**config.mk**
```make
export PLATFORM = ihp-sg13g2
export DESIGN_NAME = generate_serializer
export DESIGN_NICKNAME = d
export VERILOG_FILES = /design/src/rtl/generate_serializer.sv
export SDC_FILE = /design/constraint.sdc
export NUM_CORES = 1
export LEC_CHECK = 0
export BUFFER_PORTS_ARGS = -buffer_cell sg13g2_buf_2
export CAP_MARGIN = 20
export CORE_AREA = 18 18 81 84
export CTS_BUF_LIST = sg13g2_buf_8
export CTS_CLUSTER_DIAMETER = 50
export CTS_CLUSTER_SIZE = 5
export DETAILED_ROUTE_END_ITERATION = 8
export DIE_AREA = 0 0 99 102
export GPL_ROUTABILITY_DRIVEN = 0
export PLACE_DENSITY = 0.39
export SYNTH_ARGS = -nofsm -noshare
export SYNTH_HDL_FRONTEND = slang
export SYNTH_SLANG_ARGS = --single-unit
```
**constraint.sdc**
```tcl
create_clock -name clk -period 0.8 [get_ports clk]
set_input_delay 0.08 -clock clk [delete_from_list [all_inputs] [get_ports clk]]
set_output_delay 0.08 -clock clk [all_outputs]
set_load 0.01 [all_outputs]
```
**src/rtl/generate_serializer.sv**
```systemverilog
// ============================================================================
// generate_serializer
//   Parallel-in, serial-out transmitter. A BITS-wide word is taken over a
//   valid/ready handshake and shifted out LSB-first, one bit per clock, with
//   frame_start on bit 0 and done on bit BITS-1. Back-to-back frames are
//   supported by accepting the next word on the last bit of the current one.
//
// Ports:
//   clk          in   rising-edge clock
//   reset        in   synchronous, active-high reset
//   data_in      in   [BITS-1:0] parallel word to transmit
//   load_valid   in   data_in is valid this cycle
//   load_ready   out  word is accepted at this edge when load_valid is high
//   serial_out   out  current serial bit (LSB first), 0 when idle
//   serial_valid out  serial_out carries a frame bit
//   frame_start  out  first bit (bit 0) of a frame
//   done         out  last bit (bit BITS-1) of a frame
//
// The serial outputs and load_ready are combinational decodes of the state,
// bit counter and shift register LSB, so bit 0 of a word accepted at edge k
// appears in the cycle right after edge k.
// ============================================================================
`timescale 1ns/1ps

module generate_serializer #(
    parameter int unsigned BITS = 4
) (
    input  logic            clk,
    input  logic            reset,
    input  logic [BITS-1:0] data_in,
    input  logic            load_valid,
    output logic            load_ready,
    output logic            serial_out,
    output logic            serial_valid,
    output logic            frame_start,
    output logic            done
);

    localparam int unsigned   CNT_W = (BITS > 1) ? $clog2(BITS) : 1;
    localparam logic [CNT_W-1:0] LAST = CNT_W'(BITS - 1);

    typedef enum logic {
        IDLE  = 1'b0,
        SHIFT = 1'b1
    } state_t;

    state_t             r_state;
    state_t             w_state_nxt;
    logic [CNT_W-1:0]   r_count;
    logic [CNT_W-1:0]   w_count_nxt;
    logic [BITS-1:0]    r_shreg;
    logic               w_accept;
    logic               w_shifting;

    // State and bit-counter register
    always_ff @(posedge clk) begin
        if (reset) begin
            r_state <= IDLE;
            r_count <= '0;
        end else begin
            r_state <= w_state_nxt;
            r_count <= w_count_nxt;
        end
    end

    // Next-state, counter and output decode
    always_comb begin
        w_state_nxt  = r_state;
        w_count_nxt  = r_count;
        w_accept     = 1'b0;
        load_ready   = 1'b0;
        serial_out   = 1'b0;
        serial_valid = 1'b0;
        frame_start  = 1'b0;
        done         = 1'b0;

        case (r_state)
            IDLE: begin
                load_ready = 1'b1;
                w_accept   = load_valid;
                if (load_valid) begin
                    w_state_nxt = SHIFT;
                    w_count_nxt = '0;
                end
            end

            SHIFT: begin
                serial_valid = 1'b1;
                serial_out   = r_shreg[0];
                frame_start  = (r_count == '0);
                done         = (r_count == LAST);
                // Ready only on the last bit so the next frame follows gaplessly
                load_ready   = (r_count == LAST);
                w_accept     = load_valid && (r_count == LAST);
                if (r_count == LAST) begin
                    w_count_nxt = '0;
                    w_state_nxt = (load_valid) ? SHIFT : IDLE;
                end else begin
                    w_count_nxt = r_count + CNT_W'(1);
                end
            end

            default: begin
                w_state_nxt = IDLE;
                w_count_nxt = '0;
            end
        endcase
    end

    assign w_shifting = (r_state == SHIFT);

    // Shift register: one flop process per bit; a load wins over a shift
    for (genvar i = 0; i < int'(BITS); i++) begin : g_bit
        if (i < int'(BITS) - 1) begin : g_inner
            always_ff @(posedge clk) begin
                if (reset) begin
                    r_shreg[i] <= 1'b0;
                end else if (w_accept) begin
                    r_shreg[i] <= data_in[i];
                end else if (w_shifting) begin
                    r_shreg[i] <= r_shreg[i+1];
                end
            end
        end else begin : g_msb
            // MSB fills with zero as the word drains toward bit 0
            always_ff @(posedge clk) begin
                if (reset) begin
                    r_shreg[i] <= 1'b0;
                end else if (w_accept) begin
                    r_shreg[i] <= data_in[i];
                end else if (w_shifting) begin
                    r_shreg[i] <= 1'b0;
                end
            end
        end
    end

endmodule

```
Word level (Yosys, flattened, before mapping)
Index checks and enable logic that the tools add are counted.
- flip-flop bits (word level): 7
- input port bits: 7
- output and inout bits: 5
- word-level logic and storage cells: 33
- $add $sub $neg: 1
- eq/ne operators: 2
- mux-type cells: 20
- bitwise logic cells: 1
- reduce and logical (&&, ||, !) cells: 3
- operators with widths (kind ; number):
    two-way mux 1 bit ; 14
    case mux 1 bit (2 select lines) ; 3
    two-way mux 2 bit ; 2
    case mux 2 bit (2 select lines) ; 1
    adder 2 x 1 -> 2 bit, second input constant ; 1
    equality test 2 bit, second input constant ; 1
    zero test 2 bit ; 1
    != test 2 bit, second input constant ; 1
    nonzero test 2 bit ; 1
    logical AND 1 bit ; 1
    inverter 1 bit ; 1

Longest topological paths before layout
Gate-level depths: netlist of run 1.
- depth after elaboration: 4
- mapped depth: 4
- mapped depth without buffers: 3

Worst setup path before layout of run 1
No wires, ideal clock.
- path type: register to register
- start: reg r_state
- end: reg r_shreg[1]
- library setup time: 0.122 ns
- arrival: 0.532 ns
- required time: 0.678 ns
- slack: 0.146 ns
- stages on the path, launching flop included: 5
- path buffers: 1
- clock period less this slack: 0.654 ns
- cell sequence: dfrbpq_1 > buf_8 > inv_1 > nor3_1 > nor4_2
- word-level cells in the longest chain between the ends: 3
- elaborated cells between the ends (all ways): 4
- classes of those cells: 2 x mux; 1 x bitwise; 1 x reduce/logical
- ends and longest elaborated chain (item ; RTL line ; text):
    from (decl) ; 47 ; state_t r_state;
    from (signal assigned) ; 61 ; r_state <= w_state_nxt;
    inverter 1 bit ; n/a ;
    case mux 1 bit (2 select lines) ; 77 ; case (r_state)
    two-way mux 1 bit / nonzero test 2 bit (equally long branches) ; n/a ;
    to (signal, indexed assignment) ; 119 ; r_shreg[i] <= data_in[i];
    to (signal, indexed assignment) ; 121 ; r_shreg[i] <= r_shreg[i+1];
    to (decl) ; 51 ; logic [BITS-1:0] r_shreg;
Several ways; a longest one is shown, not always the timed one.
A chain may end at the register's enable or synchronous reset.

Worst setup path after layout of run 1
- start: reg r_count[0]
- end: out done
- word-level cells in the longest chain between the ends: 2
- ends and longest elaborated chain (item ; RTL line ; text):
    from (decl) ; 49 ; logic [CNT_W-1:0] r_count;
    from (signal assigned) ; 62 ; r_count <= w_count_nxt;
    equality test 2 bit ; 91 ; done = (r_count == LAST);
    two-way mux 1 bit ; 77 ;
    to (decl) ; 36 ; output logic done
No other way between the ends.

==> results of run 1 <==
==> power breakdown <==
group,switching (mW),internal (mW)
logic,0.0471,0.0459
registers,0.0121,0.503
clock network,0.109,0.279
total,0.168,0.828
==> worst max-delay path, cell delays in order (launching register included) <==
cell and delay (ps):
dfrbpq_1 220, nand2_1 100, nor2_1 90, buf_2 100
==> cells by family (layout without fill, tap and decap cells) <==
| group | after synthesis | after routing |
|---|---|---|
| flip-flops | 7 | 7 |
| other | 1 | 7 |
| AND/OR/NAND/NOR | 24 | 24 |
| multiplexers | 4 | 4 |
| buffers and inverters | 5 | 20 |
| AO/OA/AOI/OAI | 6 | 6 |
==> layout by cell type (no fill, tap or decap) <==
cell	n
a22oi_1	1
nor2_1	10
dfrbpq_2	1
tiehi	7
inv_1	4
and3_2	1
buf_2	11
buf_4	1
nand2_1	4
nand3_1	1
and2_1	1
dfrbpq_1	6
buf_1	1
a21oi_1	5
nor4_2	3
mux2_1	4
nor3_1	3
or2_1	1
buf_8	3
==> metal layers <==
layer	track usage, %	vias to the layer above	wire, um	part of all wire, %
Metal1	-	200	-	-
Metal2	5.22	148	771	52
Metal4	0	0	0	0
Metal5	0	-	0	0
Metal3	4.35	0	725	48
==> area by class of cell <==
class / instances / area [um2]
fill: 300 / 3040
inverter: 3 / 16.3
timing repair buffer: 13 / 122
multi-input combinational: 34 / 363
clock inverter: 1 / 5.44
clock buffer: 3 / 70.8
sequential: 7 / 345
tie: 7 / 50.8
==> path summary, 6_finish.rpt <==
kind                    from    endpoint  cells past startpoint
hold reg to reg   r_count[0]  r_count[0]                      2
hold / removal         reset     r_state                      2
setup reg to reg  r_count[0]  r_shreg[1]                      3
setup / recovery  r_count[0]        done                      3
==> Yosys cell counts <==
library cell  number
nor3_1             3
nor2_1            10
and3_2             1
or2_1              1
nor4_2             3
inv_1              3
mux2_1             4
buf_8              2
nand3_1            1
nand2_1            4
dfrbpq_1           7
tiehi              1
and2_1             1
a22oi_1            1
a21oi_1            5
==> stage by stage <==
| step | total power [mW] | cell area [um2] | hold WS (ps) |
|---|---|---|---|
| after global placement | 0.611 | 889 | 287 |
| after CTS | 1.00 | 965 | 162 |
| final | 0.997 | 973 | 158 |
| after global routing | 1.04 | 973 | 174 |
| after floorplan | 0.582 | 820 | 133 |
| after detailed placement | 0.610 | 889 | 287 |
==> state kept, by name, indices dropped and copies added (netlist names) <==
name,count
r_shreg,4
r_count,2
r_state,1
==> results.py, run 1 <==
metrics = {
    "place": {
        "post-dp-hpwl_mm": 1.16,
        "port-buffer-count": 11,
        "dp_cells": 64,
        "dp_slack_ps": 115,
    },
    "sta": {
        "setup_viol": 0,
        "tightest_slew_ps": 150,
        "drv_slew": 0,
        "rsz0062_at_grt": "false",
        "fin_crit_sh_pct": 88.9,
        "period_minus_slack_ps": 711,
        "hold_viol": 0,
        "timing.setup.tns_ps": 0,
        "drv_fanout": 0,
        "fmax_mhz": 1410,
        "slew_headroom_pct": 94.0,
        "worst_slack_ps": 88.9,
        "fin_skew_ps": 1.58,
    },
    "logic_synthesis": {
        "netlist_area_um2": 777,
        "synth_comb_area_leader": "simple AND/OR/NAND/NOR gates",
        "synth_cells": 47,
        "synthMuxAreaShare_pct": 9.35,
        "yosys.area_share.simple_pct": 30.1,
        "synth_top_cell_area_share_pct": 44.2,
        "synthTopCellsByArea": "dfrbpq_1, mux2_1, nor2_1",
        "syn_avg_cell_area_um2": 16.5,
        "synth-seq-cells": 7,
        "synth_area_leader_cell": "dfrbpq_1",
        "synth_compound_area_share_pct": 7.24,
        "ys_types": 15,
        "synth_xor_area_share_pct": 0,
        "ys_seq_area_share_pct": 44.2,
        "yosys_warnings": 1,
    },
    "worst_hold_path": {
        "hp-class": "in2reg",
    },
    "clock_tree": {
        "cts_root_buffer": "buf_8",
        "postCtsSetupRepairBufs": 0,
        "htreeDepth": 1,
        "clk_pin_slew_ps": 20,
        "cts_buffers": 3,
        "insertion_delay_ps": 120,
        "clk_path_buf_depth": 2,
        "cts_resized": 0,
        "cts_tree": "built",
        "clock_sinks": 7,
        "postCtsHoldBufs": 0,
    },
    "final_layout": {
        "instances_no_fill": 68,
        "areaGrowthSynthToFinish_pct": 25.2,
        "drive_above_1_share_pct": 29.4,
        "finalNetCount": 76,
        "finish.utilization_pct": 24.3,
        "diodes": 0,
    },
    "worst_setup_path": {
        "arrival_ps": 630,
        "reg2reg_setup_slack_ps": 110,
        "path_class": "reg2out",
        "startpoint_type": "flop",
        "cp_data_required_time_ps": 720,
        "worst-path-max-fanout": 6,
        "setup.worst_path.end_class": "output pin",
    },
    "global_route": {
        "grt_pass1_wl_mm": 2.46,
        "grtUsageTotal_pct": 2.38,
        "grt_antenna_before_repair": 0,
        "grt_max_degree": 9,
        "grt_pass1_vias": 409,
        "overflow": 0,
    },
    "route": {
        "drt_iter0_drc": 29,
        "ant_nets": 0,
        "drc": 0,
        "dr_total_vias": 348,
        "dr.pass1.iters": 2,
        "routed_wl_mm": 1.50,
        "avgViaCountPerCell": 5.12,
        "wl_per_cell_um": 22.0,
    },
    "power_and_ir_drop": {
        "p_leak_nw": 191,
        "peakVddDrop_mv": 8.59,
        "power_density_mw_per_mm2": 1020,
    },
    "floorplanning": {
        "die_height_um": 102,
        "core_mm2": 0.00401,
        "die_w_um": 99,
        "taps": 0,
        "row_count": 17,
        "dieArea_mm2": 0.0101,
        "start_util_pct": 19.4,
        "ios": 12,
    },
    "job": {
        "cap_violations": 0,
    },
    "outcome": {
        "status": "completed",
    },
}
Power figures use the tool's default switching activity.
==> run 2: changes to the inputs <==
- BUFFER_PORTS_ARGS: -buffer_cell sg13g2_buf_2 -> default
- CAP_MARGIN: 20 -> 5
- CTS_CLUSTER_SIZE: 5 -> 7
- DONT_BUFFER_PORTS: default -> 1
- PLACE_DENSITY: 0.39 -> 0.36
==> results.py, run 2 (synthesized netlist as in run 1, its figures left out) <==
metrics = {
    "outcome": {
        "status": "completed",
    },
    "floorplanning": {
        "taps": 0,
        "row_count": 17,
        "die_height_um": 102,
        "start_util_pct": 19.4,
        "core_mm2": 0.00401,
        "dieArea_mm2": 0.0101,
        "ios": 12,
        "die_w_um": 99,
    },
    "route": {
        "ant_nets": 0,
        "routed_wl_mm": 1.42,
        "wl_per_cell_um": 24.5,
        "wl_metal4_um": 10,
        "drc": 0,
        "avgViaCountPerCell": 5.26,
        "metal3_length_um": 640,
        "drt_iter0_drc": 34,
        "routedLengthmetal2_um": 772,
        "dr.pass1.iters": 4,
        "dr_total_vias": 305,
    },
    "worst_setup_path": {
        "cp_data_required_time_ps": 720,
        "setup.worst_path.end_class": "output pin",
        "arrival_ps": 620,
        "worst-path-max-fanout": 6,
        "startpoint_type": "flop",
        "path_class": "reg2out",
    },
    "global_route": {
        "overflow": 0,
        "grtUsageTotal_pct": 2.21,
        "grt_pass1_vias": 343,
        "grt_pass1_wl_mm": 2.18,
        "grt_max_degree": 9,
        "grt_antenna_before_repair": 0,
    },
    "sta": {
        "rsz0062_at_grt": "false",
        "fmax_mhz": 1430,
        "fin_skew_ps": 2.82,
        "setup_viol": 0,
        "tightest_slew_ps": 157,
        "drv_fanout": 0,
        "hold_viol": 0,
        "drv_slew": 0,
        "period_minus_slack_ps": 699,
        "worst_slack_ps": 101,
        "slew_headroom_pct": 93.7,
        "timing.setup.tns_ps": 0,
        "fin_crit_sh_pct": 87.4,
    },
    "job": {
        "cap_violations": 0,
    },
    "place": {
        "post-dp-hpwl_mm": 1.14,
        "port-buffer-count": 0,
        "dp_slack_ps": 109,
    },
    "final_layout": {
        "mostFrequentLayoutCells": "nor2_1, dfrbpq_1, tiehi",
        "largest_registers": "r_shreg x4, r_count x2, r_state x1",
        "regMostFlops": "r_shreg",
        "finalNetCount": 66,
        "drive_above_1_share_pct": 15.5,
        "areaGrowthSynthToFinish_pct": 12.6,
        "seq_area_um2": 343,
        "nFillCells": 289,
        "multi_input_area_um2": 363,
        "diodes": 0,
        "largest_reg_flops": 4,
        "layout_commonest_cell": "nor2_1",
    },
    "worst_hold_path": {
        "hp-class": "in2reg",
    },
    "clock_tree": {
        "htreeDepth": 1,
        "clock_sinks": 7,
        "postCtsSetupRepairBufs": 0,
        "cts_root_buffer": "buf_8",
        "clk_path_buf_depth": 2,
        "cts_tree": "built",
        "insertion_delay_ps": 120,
        "clk_pin_slew_ps": 20,
        "postCtsHoldBufs": 0,
        "cts_buffers": 3,
        "cts_resized": 0,
    },
    "power_and_ir_drop": {
        "p_leak_nw": 198,
        "power_density_mw_per_mm2": 1110,
        "peakVddDrop_mv": 3.24,
    },
}
[run 2: worst paths after layout]
kind	slack (ps)	start	end	depth (start not counted)
worst max-delay path	100	r_state	frame_start	3
worst min-delay path	9	reset	r_count[0]	1
worst max register to register	110	r_count[0]	r_shreg[1]	3
worst min register to register	340	r_count[0]	r_count[0]	2
[run 2: final cells by class]
| cell class | instances | share of cell area (%) |
|---|---|---|
| flip-flops and latches | 7 | 39.2 |
| repair buffers | 3 | 2.90 |
| tie cells | 7 | 5.81 |
| multi-input cells | 34 | 41.5 |
| inverters | 3 | 1.87 |
| clock buffers | 3 | 8.09 |
| clock inverters | 1 | 0.622 |
[run 2: where the power goes]
| part | internal, mW | total, mW | switching [mW] |
|---|---|---|---|
| clock | 0.279 | 0.389 | 0.110 |
| sequential | 0.502 | 0.512 | 0.0103 |
| combinational | 0.0330 | 0.0681 | 0.0351 |
| total | 0.814 | 0.969 | 0.155 |
[run 2: per-layer routing]
metal | vias to the layer above | part of all wire, % | track usage, %
Metal1 | 180 | - | -
Metal2 | 122 | 54 | 5.12
Metal5 | - | 0 | 0
Metal3 | 3 | 45 | 3.83
Metal4 | 0 | 0.70 | 0
[run 2: critical path, stage by stage (launching register included)]
cell and delay (ps):
dfrbpq_1 190, buf_2 110, nand2_1 80, nor2_1 120
[run 2: through the flow]
step / utilization (%) / std cells / hold WS [ps] / area, um2 / power [mW]
CTS: 21.8 / 58 / 11.6 / 875 / 0.978
floorplan: - / 53 / 133 / 820 / 0.582
global route: 21.8 / 58 / 11.4 / 875 / 1.01
detailed placement: 19.9 / 54 / 140 / 798 / 0.586
finish: 21.8 / 58 / 9.33 / 875 / 0.969
global placement: 19.9 / 54 / 139 / 798 / 0.587
==> run 3: changes to the inputs <==
- SETUP_SLACK_MARGIN: default -> 0.4
==> results.py, run 3 (synthesized netlist as in run 1, its figures left out) <==
metrics = {
    "sta": {
        "period_minus_slack_ps": 670,
        "setup_viol": 0,
        "rsz0062_at_grt": "true",
        "fmax_mhz": 1490,
        "timing.setup.tns_ps": 0,
        "slew_headroom_pct": 96.0,
        "fin_skew_ps": 0.869,
        "drv_fanout": 0,
        "fin_crit_sh_pct": 83.8,
        "tightest_slew_ps": 101,
        "hold_viol": 0,
        "drv_slew": 0,
    },
    "floorplanning": {
        "ios": 12,
        "die_height_um": 102,
        "row_count": 17,
        "core_mm2": 0.00401,
        "dieArea_mm2": 0.0101,
        "taps": 0,
        "start_util_pct": 19.4,
        "die_w_um": 99,
    },
    "job": {
        "cap_violations": 0,
    },
    "global_route": {
        "overflow": 0,
        "grt_pass1_vias": 376,
        "grt_max_degree": 9,
        "grtUsageTotal_pct": 2.39,
        "grt_pass1_wl_mm": 2.38,
        "grt_antenna_before_repair": 0,
    },
    "clock_tree": {
        "htreeDepth": 1,
        "clk_path_buf_depth": 2,
        "cts_tree": "built",
        "cts_buffers": 3,
        "clk_pin_slew_ps": 20,
        "postCtsHoldBufs": 0,
        "cts_root_buffer": "buf_8",
        "insertion_delay_ps": 120,
        "clock_sinks": 7,
    },
    "place": {
        "post-dp-hpwl_mm": 1.15,
        "dp_cells": 54,
        "port-buffer-count": 0,
    },
    "outcome": {
        "status": "completed",
    },
    "final_layout": {
        "diodes": 0,
        "finalNetCount": 74,
        "drive_above_1_share_pct": 45.5,
        "largest_registers": "r_shreg x4, r_count x2, r_state x1",
        "mostFrequentLayoutCells": "nor2_1, tiehi, buf_8",
        "largest_reg_flops": 4,
        "areaGrowthSynthToFinish_pct": 35.3,
        "regMostFlops": "r_shreg",
        "instances_no_fill": 66,
    },
    "route": {
        "drc": 0,
        "routed_wl_mm": 1.55,
        "metal3_length_um": 687,
        "wl_per_cell_um": 23.5,
        "ant_nets": 0,
        "wl_metal4_um": 8,
        "avgViaCountPerCell": 4.97,
        "dr_total_vias": 328,
        "routedLengthmetal2_um": 852,
        "drt_iter0_drc": 14,
        "dr.pass1.iters": 4,
    },
    "worst_setup_path": {
        "crit_chain": "buf_1, nand2_2, buf_2",
        "path_class": "reg2out",
        "startpoint_type": "flop",
        "setup.worst_path.end_class": "output pin",
        "critical_path.max_stage_delay_ps": 240,
        "cp_slowest_cell": "dfrbpq_2",
        "cp_data_required_time_ps": 720,
        "arrival_ps": 590,
        "worst-path-max-fanout": 8,
    },
    "power_and_ir_drop": {
        "peakVddDrop_mv": 6.07,
        "p_leak_nw": 189,
        "power_density_mw_per_mm2": 953,
    },
    "worst_hold_path": {
        "hp-class": "in2reg",
    },
}
[run 3: cell types whose count changed in the layout (fill, tap and decap cells not counted), moves of 3 or more]
| cell | before | now |
|---|---|---|
| buf_1 | 1 | 4 |
| dfrbpq_1 | 7 | 4 |
| dfrbpq_2 | 0 | 3 |
| nand2_1 | 4 | 1 |
| nand2_2 | 0 | 3 |
| nor2_1 | 10 | 7 |
| nor2_2 | 0 | 3 |
| nor3_1 | 3 | 0 |
| nor3_2 | 0 | 3 |
[run 3: path summary, 6_finish.rpt]
kind                            slack, ps       start    endpoint  cells after the start
worst max-delay path                  130     r_state  load_ready                      3
worst min-delay path                    8       reset     r_state                      1
worst max register to register        140  r_count[0]  r_shreg[0]                      3
worst min register to register        310  r_count[1]  r_count[1]                      1
[run 3: power breakdown]
group | internal [mW] | switching, mW
sequential | 0.505 | 0.0159
combinational | 0.0582 | 0.0446
clock | 0.279 | 0.0983
total | 0.842 | 0.159
[run 3: what timing repair did]
item / 4_1_cts / 5_1_grt
setup buffers: 4 / 4
setup endpoints to repair: 12 / 12
pin swaps: 6 / 6
gates resized for setup: 6 / 6
[run 3: cell type report]
| type | count | area (um2) |
|---|---|---|
| Sequential cell | 7 | 348 |
| Clock buffer | 3 | 70.8 |
| Multi-Input combinational cell | 34 | 419 |
| Clock inverter | 1 | 5.44 |
| Inverter | 3 | 29.0 |
| Tie cell | 7 | 50.8 |
| Fill cell | 291 | 2960 |
| Timing Repair Buffer | 11 | 127 |
[run 3: layer usage]
layer / share of wire [%] / up-vias / global-route usage, %
Metal1: - / 196 / -
Metal2: 55 / 130 / 5.59
Metal3: 44 / 2 / 4.09
Metal4: 0.52 / 0 / 0
Metal5: 0 / - / 0
[run 3: worst max-delay path, delay by kind of cell (launching register included)]
kind | cells | cell delay [ps]
DFF | 1 | 240
buffers and inverters | 2 | 180
and+or+nand+nor | 1 | 50
[run 3: metrics by stage]
step	power [mW]	util (%)	instance area (um2)	setup WS, ps	hold slack, ps
floorplan	0.592	-	860	197	133
global placement	0.601	21.2	851	145	137
detailed placement	0.601	21.2	851	145	140
CTS	0.993	24.3	973	128	11.7
global route	1.05	26.2	1050	89.9	7.18
finish	1.00	26.2	1050	130	8.28
